File: config.mk
export PLATFORM = asap7
export DESIGN_NAME = wb_arbiter
export DESIGN_NICKNAME = d
export VERILOG_FILES = /design/src/rtl/wb_pkg.sv /design/src/rtl/wb_fifo.sv /design/src/rtl/wb_arbiter.sv
export SDC_FILE = /design/constraint.sdc
export NUM_CORES = 1
export LEC_CHECK = 0
export BUFFER_PORTS_ARGS = -buffer_cell BUFx2_ASAP7_75t_R
export CORE_MARGIN = 2.5
export CORE_UTILIZATION = 53
export CORNER = BC
export CTS_BUF_LIST = BUFx16f_ASAP7_75t_R
export CTS_CLUSTER_DIAMETER = 30
export DETAILED_ROUTE_END_ITERATION = 8
export PLACE_DENSITY = 0.78
export SETUP_SLACK_MARGIN = 5.0
export SLEW_MARGIN = 25
export SYNTH_ARGS = -nofsm -noshare
export SYNTH_HDL_FRONTEND = slang
export SYNTH_SLANG_ARGS = --single-unit
File: constraint.sdc
# times in ps, capacitances in fF
create_clock -name clk -period 260 [get_ports clk]
set_input_delay 13 -clock clk [delete_from_list [all_inputs] [get_ports clk]]
set_output_delay 13 -clock clk [all_outputs]
set_load 0.5 [all_outputs]
File: src/rtl/wb_pkg.sv
// ============================================================================
// Module   : wb_pkg
// Brief    : Shared widths and the writeback request type for the arbiter.
// Revision : 1.0
// ============================================================================
`default_nettype none

package wb_pkg;
    localparam int XLEN   = 32;
    localparam int REG_AW = 5;

    typedef struct packed {
        logic [REG_AW-1:0] addr;
        logic [XLEN-1:0]   data;
    } wb_req_t;
endpackage

`default_nettype wire

File: src/rtl/wb_fifo.sv
// ============================================================================
// Module   : wb_fifo
// Brief    : In-order sync FIFO of writeback requests; exposes per-slot
//            address/valid so the top can answer hazard queries.
// Revision : 1.0
// ============================================================================
`default_nettype none

module wb_fifo
    import wb_pkg::*;
#(
    parameter int DEPTH = 4
) (
    input  logic                    clk,
    input  logic                    rst,
    input  logic                    push,
    input  wb_req_t                 push_req,
    input  logic                    pop,
    output wb_req_t                 head,
    output logic                    full,
    output logic                    empty,
    output logic [DEPTH*REG_AW-1:0] entry_addr,
    output logic [DEPTH-1:0]        entry_valid
);

    localparam int c_PTR_W = $clog2(DEPTH);

    logic [c_PTR_W-1:0] r_wr_ptr;
    logic [c_PTR_W-1:0] r_rd_ptr;
    logic [c_PTR_W:0]   r_count;
    wb_req_t            r_mem [DEPTH];

    logic w_do_push;
    logic w_do_pop;

    assign full      = (r_count == (c_PTR_W+1)'(DEPTH));
    assign empty     = (r_count == '0);
    assign w_do_push = push && !full;
    assign w_do_pop  = pop && !empty;
    assign head      = r_mem[r_rd_ptr];

    always_ff @(posedge clk or posedge rst) begin
        if (rst) begin
            r_wr_ptr <= '0;
            r_rd_ptr <= '0;
            r_count  <= '0;
        end else begin
            if (w_do_push) r_wr_ptr <= r_wr_ptr + 1'b1;
            if (w_do_pop)  r_rd_ptr <= r_rd_ptr + 1'b1;
            case ({w_do_push, w_do_pop})
                2'b10:   r_count <= r_count + 1'b1;
                2'b01:   r_count <= r_count - 1'b1;
                default: r_count <= r_count;
            endcase
        end
    end

    // Payload storage needs no reset: slot validity is derived from the count.
    always_ff @(posedge clk) begin
        if (w_do_push) r_mem[r_wr_ptr] <= push_req;
    end

    generate
        for (genvar i = 0; i < DEPTH; i++) begin : g_slot
            logic [c_PTR_W-1:0] w_off;
            assign w_off          = c_PTR_W'(i) - r_rd_ptr;
            assign entry_valid[i] = ({1'b0, w_off} < r_count);
            assign entry_addr[i*REG_AW +: REG_AW] = r_mem[i].addr;
        end
    endgenerate

endmodule

`default_nettype wire

File: src/rtl/wb_arbiter.sv
// ============================================================================
// Module   : wb_arbiter
// Brief    : Merges ALU and long-latency writebacks onto the single reg_file
//            write port, with starvation relief and pending-write reporting.
// Revision : 1.0
// ============================================================================
`default_nettype none

module wb_arbiter
    import wb_pkg::*;
#(
    parameter int DEPTH      = 4,
    parameter int STARVE_MAX = 3
) (
    input  logic              clk,
    input  logic              rst,
    input  logic              alu_wr_en,
    input  logic [REG_AW-1:0] alu_waddr,
    input  logic [XLEN-1:0]   alu_wdata,
    output logic              alu_stall,
    input  logic              lu_valid,
    output logic              lu_ready,
    input  logic [REG_AW-1:0] lu_waddr,
    input  logic [XLEN-1:0]   lu_wdata,
    output logic              reg_wr,
    output logic [REG_AW-1:0] waddr,
    output logic [XLEN-1:0]   wdata,
    input  logic [REG_AW-1:0] query1,
    input  logic [REG_AW-1:0] query2,
    output logic              pend1,
    output logic              pend2
);

    localparam int c_SC_W = $clog2(STARVE_MAX + 1);

    logic                    w_full;
    logic                    w_empty;
    logic                    w_push;
    logic                    w_pop;
    logic                    w_alu_live;
    wb_req_t                 w_head;
    wb_req_t                 w_lu_req;
    logic [DEPTH*REG_AW-1:0] w_entry_addr;
    logic [DEPTH-1:0]        w_entry_valid;
    logic [DEPTH-1:0]        w_hit1;
    logic [DEPTH-1:0]        w_hit2;

    logic [c_SC_W-1:0]       r_starve;
    logic                    r_reg_wr;
    logic [REG_AW-1:0]       r_waddr;
    logic [XLEN-1:0]         r_wdata;

    assign lu_ready   = !rst && !w_full;
    // Writes to x0 are acknowledged but never stored.
    assign w_push     = lu_valid && lu_ready && (lu_waddr != '0);
    assign w_lu_req   = '{addr: lu_waddr, data: lu_wdata};

    assign alu_stall  = (r_starve == c_SC_W'(STARVE_MAX)) && !w_empty;
    assign w_alu_live = alu_wr_en && (alu_waddr != '0) && !alu_stall;
    assign w_pop      = !w_empty && !w_alu_live;

    wb_fifo #(
        .DEPTH (DEPTH)
    ) u_fifo (
        .clk         (clk),
        .rst         (rst),
        .push        (w_push),
        .push_req    (w_lu_req),
        .pop         (w_pop),
        .head        (w_head),
        .full        (w_full),
        .empty       (w_empty),
        .entry_addr  (w_entry_addr),
        .entry_valid (w_entry_valid)
    );

    always_ff @(posedge clk or posedge rst) begin
        if (rst) begin
            r_starve <= '0;
            r_reg_wr <= 1'b0;
            r_waddr  <= '0;
            r_wdata  <= '0;
        end else begin
            if (w_alu_live) begin
                r_reg_wr <= 1'b1;
                r_waddr  <= alu_waddr;
                r_wdata  <= alu_wdata;
                if (!w_empty) r_starve <= r_starve + 1'b1;
            end else if (w_pop) begin
                r_reg_wr <= 1'b1;
                r_waddr  <= w_head.addr;
                r_wdata  <= w_head.data;
                r_starve <= '0;
            end else begin
                r_reg_wr <= 1'b0;
            end
        end
    end

    assign reg_wr = r_reg_wr;
    assign waddr  = r_waddr;
    assign wdata  = r_wdata;

    generate
        for (genvar i = 0; i < DEPTH; i++) begin : g_match
            assign w_hit1[i] = w_entry_valid[i] && (w_entry_addr[i*REG_AW +: REG_AW] == query1);
            assign w_hit2[i] = w_entry_valid[i] && (w_entry_addr[i*REG_AW +: REG_AW] == query2);
        end
    endgenerate

    // The output stage counts as pending until reg_file has absorbed it.
    assign pend1 = (query1 != '0) && ((|w_hit1) || (r_reg_wr && (r_waddr == query1)));
    assign pend2 = (query2 != '0) && ((|w_hit2) || (r_reg_wr && (r_waddr == query2)));

endmodule

`default_nettype wire

==> flow_metrics.env, run 1 <==
export IMPL_nFillCells=1304
export IMPL_yosysSeqAreaShare_pct=42.9
export IMPL_multi_input_area_sq_um=68.3
export IMPL_ant_nets=0
export IMPL_area_growth_syn_to_layout_pct=22.2
export IMPL_gr_total_overflow=0
export IMPL_p_leak_uw=0.102
export IMPL_viasPerCell=7.00
export IMPL_first_iter_violations=229
export IMPL_path_clk_slew_ps=14
export IMPL_yosysWarnings=1
export IMPL_cts_sinks=195
export IMPL_io_buffers=129
export IMPL_min_period_over_period_pct=95.6
export IMPL_path_class="reg2out"
export IMPL_worst_setup_path_start_kind="flip-flop"
export IMPL_final_cell_mix="BUFx2 (290), AO21x1 (170), NOR2x1 (152)"
export IMPL_p_per_area_mw_per_mm2=41100
export IMPL_hold_viol=0
export IMPL_arrival_ps=235
export IMPL_slew_headroom_pct=49.9
export IMPL_synth_cells=1075
export IMPL_initial_utilization_pct=54.8
export IMPL_final_common_cell="BUFx2"
export IMPL_routed_wl_um=3270
export IMPL_cts_made_buffers=17
export IMPL_synth_top_cell_area_share_pct=30.3
export IMPL_final_layout_size_suffix_gt1_share_pct=40.5
export IMPL_synth_largest_area_cell="DFFHQNx1"
export IMPL_end_kind="output port"
export IMPL_die_height_um=21.4
export IMPL_final_util_pct=66.9
export IMPL_die_w_um=21.4
export IMPL_cts_htree_levels=4
export IMPL_seqCellArea_sq_um=61.0
export IMPL_synth_area_sq_um=142
export IMPL_dr_pass1_iters=4
export IMPL_synthArstFlopShare_pct=24.1
export IMPL_cts_root_buf="BUFx16f"
export IMPL_placedCellCount=1309
export IMPL_routedWlPerCell_um=2.15
export IMPL_vias=10619
export IMPL_worstSkewPairLatency_ps=57
export IMPL_path_max_fanout=7
export IMPL_num_rows=59
export IMPL_timing_fmax_mhz=4020
export IMPL_clockBufferDepth=2
export IMPL_pin_count=130
export IMPL_hold_class="in2reg"
export IMPL_worstMarginPinSlew_ps=160
export IMPL_core_sq_um=260
export IMPL_cts_tree="built"
export IMPL_fin_skew_ps=15.5
export IMPL_grt_setup_unrepaired="false"
export IMPL_drv_slew=0
export IMPL_ys_types=33
export IMPL_drc=0
export IMPL_gp_congestion=0.517
export IMPL_finalSetupTns_ps=0
export IMPL_final_net_count=1474
export IMPL_setup_violations=0
export IMPL_status="complete, no violations"
export IMPL_synth_area_per_cell_sq_um=0.132
export IMPL_hold_ws_ps=1.44
export IMPL_n_antenna_cell=0
export IMPL_dp_final_hpwl_um=2110
export IMPL_synthFlopType="DFFHQNx1"
export IMPL_peakVddDrop_uv=14900
export IMPL_fin_cells=1517
export IMPL_grt_max_degree=53
export IMPL_cap_viol_max_count=0
export IMPL_grtUsageTotal_pct=8.40
export IMPL_grt_first_pass_wirelength_um=5000
export IMPL_ys_ff_latch=195
export IMPL_synthTopCellsByArea="DFFHQNx1 (30%), DFFASRHQNx1 (13%), AO21x1 (10%)"
export IMPL_required_ps=247
export IMPL_first_global_vias=9618
export IMPL_die_area_sq_um=457
export IMPL_layout_min_cycle_time_ps=248
==> Yosys cell counts (all sizes together), types with 14 or more instances <==
cell,count
AO21,180
OA211,106
NAND2,75
XOR2,41
BUF,85
DFFHQN,148
OR3,29
XNOR2,17
OA21,14
DFFASRHQN,47
INV,122
NOR2,153
==> sequential cells by signal, indices dropped and copies added, names as in the netlist <==
| register | flops |
|---|---|
| u_fifo.r_rd_ptr | 2 |
| r_starve | 2 |
| waddr | 5 |
| u_fifo.r_wr_ptr | 2 |
| wdata | 32 |
| reg_wr | 1 |
| u_fifo.r_mem | 148 |
| u_fifo.r_count | 3 |
==> logic make-up after synthesis <==
logic type	after synthesis	share of synthesized area, %
simple gates	296	18.7
xor+xnor	58	6.54
other cells	1	0.0307
flops	195	42.9
compound gates	318	22.7
buf+inv	207	9.18
==> metal layers <==
| layer | vias up | routed length, um | track usage (%) |
|---|---|---|---|
| M7 | - | 0 | 0 |
| M5 | 2 | 131 | 2.62 |
| M3 | 669 | 1550 | 16.7 |
| M6 | 0 | 0 | 0 |
| M4 | 105 | 391 | 2.85 |
| M1 | 4144 | - | - |
| M2 | 5699 | 1200 | 18.7 |
==> through the flow <==
step                cell area [sq um]  power, uW  setup slack, ps
finish                            174       7150             11.5
global route                      174       7380             5.26
CTS                               171       7090             7.19
detailed placement                153       5800             35.0
global placement                  153       5760             38.2
floorplan                         144       5390             40.9
==> report_power, final <==
group | switching, uW | leakage, uW | internal (uW)
sequential | 489 | 0.0284 | 2200
combinational | 1330 | 0.0663 | 1950
clock | 527 | 0.00687 | 650
==> worst paths after layout <==
| path | slack, ps | to | depth (start not counted) | from |
|---|---|---|---|---|
| worst max-delay path | 12 | pend2 | 7 | u_fifo.r_count[2] |
| min in group asynchronous | 9 | wdata[7] | 4 | rst |
| worst max register to register | 12 | wdata[22] | 9 | u_fifo.r_rd_ptr[0] |
| max in group asynchronous | 213 | wdata[27] | 4 | rst |
| worst min-delay path | 1 | wdata[31] | 4 | alu_wdata[31] |
| worst min register to register | 48 | wdata[0] | 2 | wdata[0] |
==> critical path, cell delays in order (launching register included) <==
cell,delay (ps)
DFFASRHQNx1,50
BUFx3,22
OA211x2,24
AO31x2,22
NOR2x1,9
OR4x1,27
OA21x2,17
BUFx2,13
==> area by class of cell <==
cell class | instances | share of cell area [%]
inverters | 122 | 3.09
clock inverters | 15 | 1.49
multi-input cells | 672 | 39.3
repair buffers | 331 | 14.8
well taps | 118 | 1.98
flip-flops and latches | 195 | 35.1
tie cells | 47 | 1.18
clock buffers | 17 | 3.14
==> what timing repair did <==
item	in CTS	in global routing
setup buffers	3	9
cloned	2	1
pin swaps	0	2
setup endpoints to repair	2	2
gates resized for setup	2	1
endpoints found under the hold margin	184	52
hold buffers	138	23
Power figures use the tool's default switching activity.
==> run 2, diff against run 1 <==
--- a/config.mk
+++ b/config.mk
@@ -5,7 +5,7 @@
 export SDC_FILE = /design/constraint.sdc
 export NUM_CORES = 1
 export LEC_CHECK = 0
-export BUFFER_PORTS_ARGS = -buffer_cell BUFx2_ASAP7_75t_R
+export BUFFER_PORTS_ARGS = -buffer_cell BUFx4_ASAP7_75t_R
 export CORE_MARGIN = 2.5
 export CORE_UTILIZATION = 53
 export CORNER = BC
==> flow_metrics.env, run 2 (synthesis results as in run 1) <==
export IMPL_min_period_over_period_pct=96.4
export IMPL_multi_input_area_sq_um=68.3
export IMPL_final_net_count=1408
export IMPL_drc=0
export IMPL_pin_count=130
export IMPL_n_antenna_cell=0
export IMPL_first_global_vias=9336
export IMPL_combPwrFrac_pct=45.8
export IMPL_p_leak_uw=0.103
export IMPL_grt_first_pass_wirelength_um=4920
export IMPL_routed_wl_um=3190
export IMPL_cts_tree="built"
export IMPL_grt_setup_unrepaired="true"
export IMPL_required_ps=247
export IMPL_timing_fmax_mhz=3990
export IMPL_path_clk_slew_ps=10
export IMPL_swShare_pct=32.4
export IMPL_grt_max_degree=95
export IMPL_routedWlPerCell_um=2.20
export IMPL_gr_total_overflow=0
export IMPL_crit_top_cell="OA21x2"
export IMPL_p_seq_share_pct=37.3
export IMPL_area_growth_syn_to_layout_pct=21.9
export IMPL_initial_utilization_pct=54.8
export IMPL_finalSetupTns_ps=0
export IMPL_drv_slew=0
export IMPL_layout_min_cycle_time_ps=251
export IMPL_reg2reg_to="wdata[12]"
export IMPL_cap_viol_max_count=0
export IMPL_crit_family="compound AO/OA/AOI/OAI gates"
export IMPL_timing_critical_path_buf_inv=2
export IMPL_vias=10285
export IMPL_p_int_uw=4870
export IMPL_end_kind="output port"
export IMPL_hold_viol=0
export IMPL_clockBufferDepth=2
export IMPL_final_cell_mix="AO21x1 (170), NOR2x1 (152), DFFHQNx1 (148)"
export IMPL_critPathSlowestCell="DFFASRHQNx1"
export IMPL_power_uw=7200
export IMPL_worstSkewPairLatency_ps=47
export IMPL_gp_congestion=0.520
export IMPL_cts_made_buffers=17
export IMPL_hold_class="in2reg"
export IMPL_first_iter_violations=303
export IMPL_path_cells="BUFx10 > OR2x2 > OA211x2 > OA21x2 > OR4x1 > OA21x2 > BUFx4"
export IMPL_nFillCells=1228
export IMPL_die_w_um=21.4
export IMPL_grtUsageTotal_pct=8.32
export IMPL_path_max_fanout=4
export IMPL_path_class="reg2out"
export IMPL_dr_pass1_iters=4
export IMPL_regMostFlops="u_fifo.r_mem"
export IMPL_r2r_start="u_fifo.r_rd_ptr[0]"
export IMPL_p_clk_share_pct=16.9
export IMPL_final_layout_size_suffix_gt1_share_pct=37.6
export IMPL_p_switching_uw=2330
export IMPL_fin_skew_ps=4.77
export IMPL_layout_setup_ws_ps=9.27
export IMPL_core_sq_um=260
export IMPL_r2r_cells=6
export IMPL_ff2ff_setup_slack_ps=18
export IMPL_hold_path_depth=3
export IMPL_largest_reg_flops=148
export IMPL_seqCellArea_sq_um=61.0
export IMPL_dp_final_hpwl_um=2130
export IMPL_num_rows=59
export IMPL_viasPerCell=7.09
export IMPL_die_height_um=21.4
export IMPL_cts_htree_levels=4
export IMPL_worst_setup_path_start_kind="flip-flop"
export IMPL_cts_sinks=195
export IMPL_slew_headroom_pct=47.4
export IMPL_worstMarginPinSlew_ps=168
export IMPL_die_area_sq_um=457
export IMPL_io_buffers=129
export IMPL_final_common_cell="AO21x1"
export IMPL_final_util_pct=66.7
export IMPL_hold_end="u_fifo.r_mem[0][35]"
export IMPL_hold_start="lu_waddr[3]"
export IMPL_peakVddDrop_uv=17600
export IMPL_status="complete, no violations"
export IMPL_crit_path_max_incr_delay_ps=50
export IMPL_arrival_ps=238
export IMPL_dpl_worst_slack_ps=34.3
export IMPL_p_per_area_mw_per_mm2=41500
export IMPL_setup_violations=0
export IMPL_ant_nets=0
export IMPL_cts_root_buf="BUFx16f"
-- run 2: changes by cell type in the layout (fill, tap and decap cells not counted), moves of 2 or more --
cell / previous run / this run
BUFx4: 3 / 131
BUFx2: 290 / 99
INVx5: 5 / 1
INVx2: 3 / 5
BUFx6f: 13 / 10
CKINVDCx6p67: 1 / 3
-- run 2: power groups by stage --
stage	Clock [uW]	Sequential (uW)	Combinational, uW
2_1_floorplan	0	2660	2730
3_3_place_gp	0	2720	3140
3_5_place_dp	0	2730	3170
4_1_cts	1220	2690	3280
5_1_grt	1260	2720	3450
6_report	1220	2690	3300
-- run 2: metrics by stage --
stage | hold WS [ps] | area, sq um | std cells
3_3_place_gp | 35.5 | 157 | 1309
2_1_floorplan | 16.6 | 144 | 1121
5_1_grt | 0.119 | 173 | 1451
3_5_place_dp | 35.6 | 157 | 1309
6_report | 2.16 | 173 | 1451
4_1_cts | 0.183 | 173 | 1449
-- run 2: tightest hold or removal path: stages --
cell    delay, ps
BUFx2          11
BUFx4          19
AO21x1         15
-- run 2: worst max-delay path by stage --
stage / from / endpoint / slack (ps) / depth (start not counted)
after floorplan: rst / u_fifo.r_mem[0][32] / 41 / 8
after detailed placement: u_fifo.r_count[0] / u_fifo.r_mem[0][14] / 34 / 6
after CTS: u_fifo.r_rd_ptr[1] / pend1 / 6 / 7
after global routing: u_fifo.r_rd_ptr[1] / pend2 / 3 / 7
after global placement: u_fifo.r_rd_ptr[0] / wdata[17] / 37 / 6
final: u_fifo.r_rd_ptr[1] / pend1 / 9 / 7
-- run 2: repair_timing --
action                                 4_1_cts  5_1_grt
endpoints found under the hold margin      164        0
setup endpoints to repair                    2        7
gates resized for setup                      2        0
gates cloned                                 2        0
setup buffers                                7        2
hold buffers                                99        0
-- run 2: final cells by class --
type                       count  area share (%)
clock buffer                  18            3.33
clock inverter                14            1.62
inverter                     122            3.09
multi-input combinational    672            39.4
sequential                   195            35.2
tap                          118            1.98
tie                           47            1.19
timing repair buffer         265            14.2
-- run 2: per-layer routing --
metal  routed length [um]  part of all wire (%)  track usage [%]  vias to the layer above
M7                      0                     0                0                        -
M5                    103                   3.2             2.12                        2
M3                   1500                    47             16.1                      604
M2                   1210                    38             19.2                     5569
M6                      0                     0                0                        0
M4                    381                    12             3.22                       98
M1                      -                     -                -                     4012
==> run 3, diff against run 2 <==
--- a/config.mk
+++ b/config.mk
@@ -5,7 +5,7 @@
 export SDC_FILE = /design/constraint.sdc
 export NUM_CORES = 1
 export LEC_CHECK = 0
-export BUFFER_PORTS_ARGS = -buffer_cell BUFx4_ASAP7_75t_R
+export BUFFER_PORTS_ARGS = -buffer_cell BUFx2_ASAP7_75t_R
 export CORE_MARGIN = 2.5
 export CORE_UTILIZATION = 53
 export CORNER = BC
==> constraint.sdc (replaced) <==
# times in ps, capacitances in fF
create_clock -name clk -period 260 [get_ports clk]
set_input_delay 65 -clock clk [delete_from_list [all_inputs] [get_ports clk]]
set_output_delay 65 -clock clk [all_outputs]
set_load 0.5 [all_outputs]
==> flow_metrics.env, run 3 (synthesis results as in run 1) <==
export IMPL_status="finished with violations"
export IMPL_violations="negative setup slack"
export IMPL_power_uw=6970
export IMPL_setup_violations=9
export IMPL_path_max_fanout=6
export IMPL_grt_setup_unrepaired="true"
export IMPL_peakVddDrop_uv=22600
export IMPL_hold_buffers=0
export IMPL_viasPerCell=7.12
export IMPL_pin_count=130
export IMPL_worst_setup_path_start_kind="flip-flop"
export IMPL_cap_viol_max_count=0
export IMPL_hold_viol=0
export IMPL_min_period_over_period_pct=110
export IMPL_drc=0
export IMPL_area_growth_syn_to_layout_pct=14.0
export IMPL_p_per_area_mw_per_mm2=43000
export IMPL_io_buffers=129
export IMPL_die_area_sq_um=457
export IMPL_grtUsageTotal_pct=7.97
export IMPL_path_clk_slew_ps=15
export IMPL_initial_utilization_pct=54.8
export IMPL_crit_family="compound AO/OA/AOI/OAI gates"
export IMPL_timing_fmax_mhz=3490
export IMPL_core_sq_um=260
export IMPL_final_cell_mix="AO21x1 (170), NOR2x1 (152), DFFHQNx1 (148)"
export IMPL_first_iter_violations=274
export IMPL_die_height_um=21.4
export IMPL_largest_reg_flops=148
export IMPL_dr_pass1_iters=4
export IMPL_path_cells="OR2x2 > OA211x2 > OA21x2 > OR4x1 > OA21x2 > BUFx3"
export IMPL_hold_class="in2reg"
export IMPL_first_global_vias=8958
export IMPL_routedWlPerCell_um=2.24
export IMPL_cts_htree_levels=4
export IMPL_final_net_count=1322
export IMPL_slew_headroom_pct=42.4
export IMPL_grt_max_degree=83
export IMPL_arrival_ps=221
export IMPL_critPathSlowestCell="DFFASRHQNx1"
export IMPL_p_leak_uw=0.0953
export IMPL_required_ps=195
export IMPL_grt_first_pass_wirelength_um=4710
export IMPL_gr_total_overflow=0
export IMPL_dpl_instance_area_sq_um=154
export IMPL_final_layout_size_suffix_gt1_share_pct=33.0
export IMPL_vias=9721
export IMPL_fin_area_sq_um=162
export IMPL_timing_critical_path_buf_inv=1
export IMPL_end_kind="output port"
export IMPL_crit_top_cell="OA21x2"
export IMPL_clockBufferDepth=2
export IMPL_path_class="reg2out"
export IMPL_regMostFlops="u_fifo.r_mem"
export IMPL_cts_sinks=195
export IMPL_routed_wl_um=3060
export IMPL_ant_nets=0
export IMPL_crit_path_max_incr_delay_ps=55
export IMPL_layout_min_cycle_time_ps=286
export IMPL_gp_congestion=0.527
export IMPL_cts_made_buffers=17
export IMPL_n_antenna_cell=0
export IMPL_num_rows=59
export IMPL_worstMarginPinSlew_ps=184
export IMPL_fin_skew_ps=4.76
export IMPL_final_common_cell="AO21x1"
export IMPL_dp_final_hpwl_um=2180
export IMPL_worstSkewPairLatency_ps=48
export IMPL_cts_root_buf="BUFx16f"
export IMPL_cts_tree="built"
export IMPL_drv_slew=0
export IMPL_die_w_um=21.4
export IMPL_layout_setup_ws_ps=-26.2
[run 3: cell count changes in the layout (fill, tap and decap cells not counted), sizes merged]
cell	delta
CKINVDC	-4
BUF	-87
INV	+5
[run 3: path summary, 6_finish.rpt]
check	cells after the start	end	slack, ps	startpoint
min reg2reg	2	wdata[29]	48	wdata[29]
min in group asynchronous	3	r_starve[0]	54	rst
max reg2reg	6	wdata[16]	-20	u_fifo.r_rd_ptr[0]
max in group asynchronous	3	wdata[21]	172	rst
min	2	wdata[25]	30	alu_wdata[25]
max	6	pend2	-26	u_fifo.r_rd_ptr[0]
[run 3: through the flow]
step | util, % | TNS (ps) | hold slack [ps] | worst slack (ps) | std cells
after floorplan | - | 0 | 46.7 | 11.9 | 1121
after global placement | 59.4 | -1.41 | 47.7 | -0.907 | 1328
after detailed placement | 59.4 | -3.76 | 47.7 | -2.68 | 1328
after CTS | 62.3 | -52.9 | 26.4 | -26.5 | 1363
after global routing | 62.4 | -110 | 28.2 | -31.8 | 1365
final | 62.4 | -102 | 30.1 | -26.2 | 1365
[run 3: area by class of cell]
class	count	area (sq um)
Clock buffer	17	5.45
Clock inverter	15	1.75
Inverter	122	5.37
Sequential cell	195	61.0
Tie cell	47	2.06
Timing Repair Buffer	179	14.9
Tap cell	118	3.44
Fill cell	1378	97.6
Multi-Input combinational cell	672	68.3
[run 3: power breakdown]
part | total [uW] | leakage (uW) | switching (uW) | internal [uW]
combinational | 3140 | 0.0603 | 1270 | 1870
sequential | 2700 | 0.0284 | 505 | 2200
clock | 1130 | 0.00654 | 496 | 633
total | 6970 | 0.0953 | 2270 | 4700
[run 3: what timing repair did]
action	CTS	global route
endpoints found under the hold margin	0	0
setup buffers	3	2
gates resized for setup	2	5
setup endpoints to repair	2	11
pin swaps	7	1
[run 3: per-layer routing]
layer	wire, um	vias to the layer above	GRT usage (%)
M4	340	104	3.07
M2	1180	5266	18.0
M7	0	-	0
M1	-	3840	-
M6	0	0	0
M3	1360	509	14.9
M5	174	2	3.12
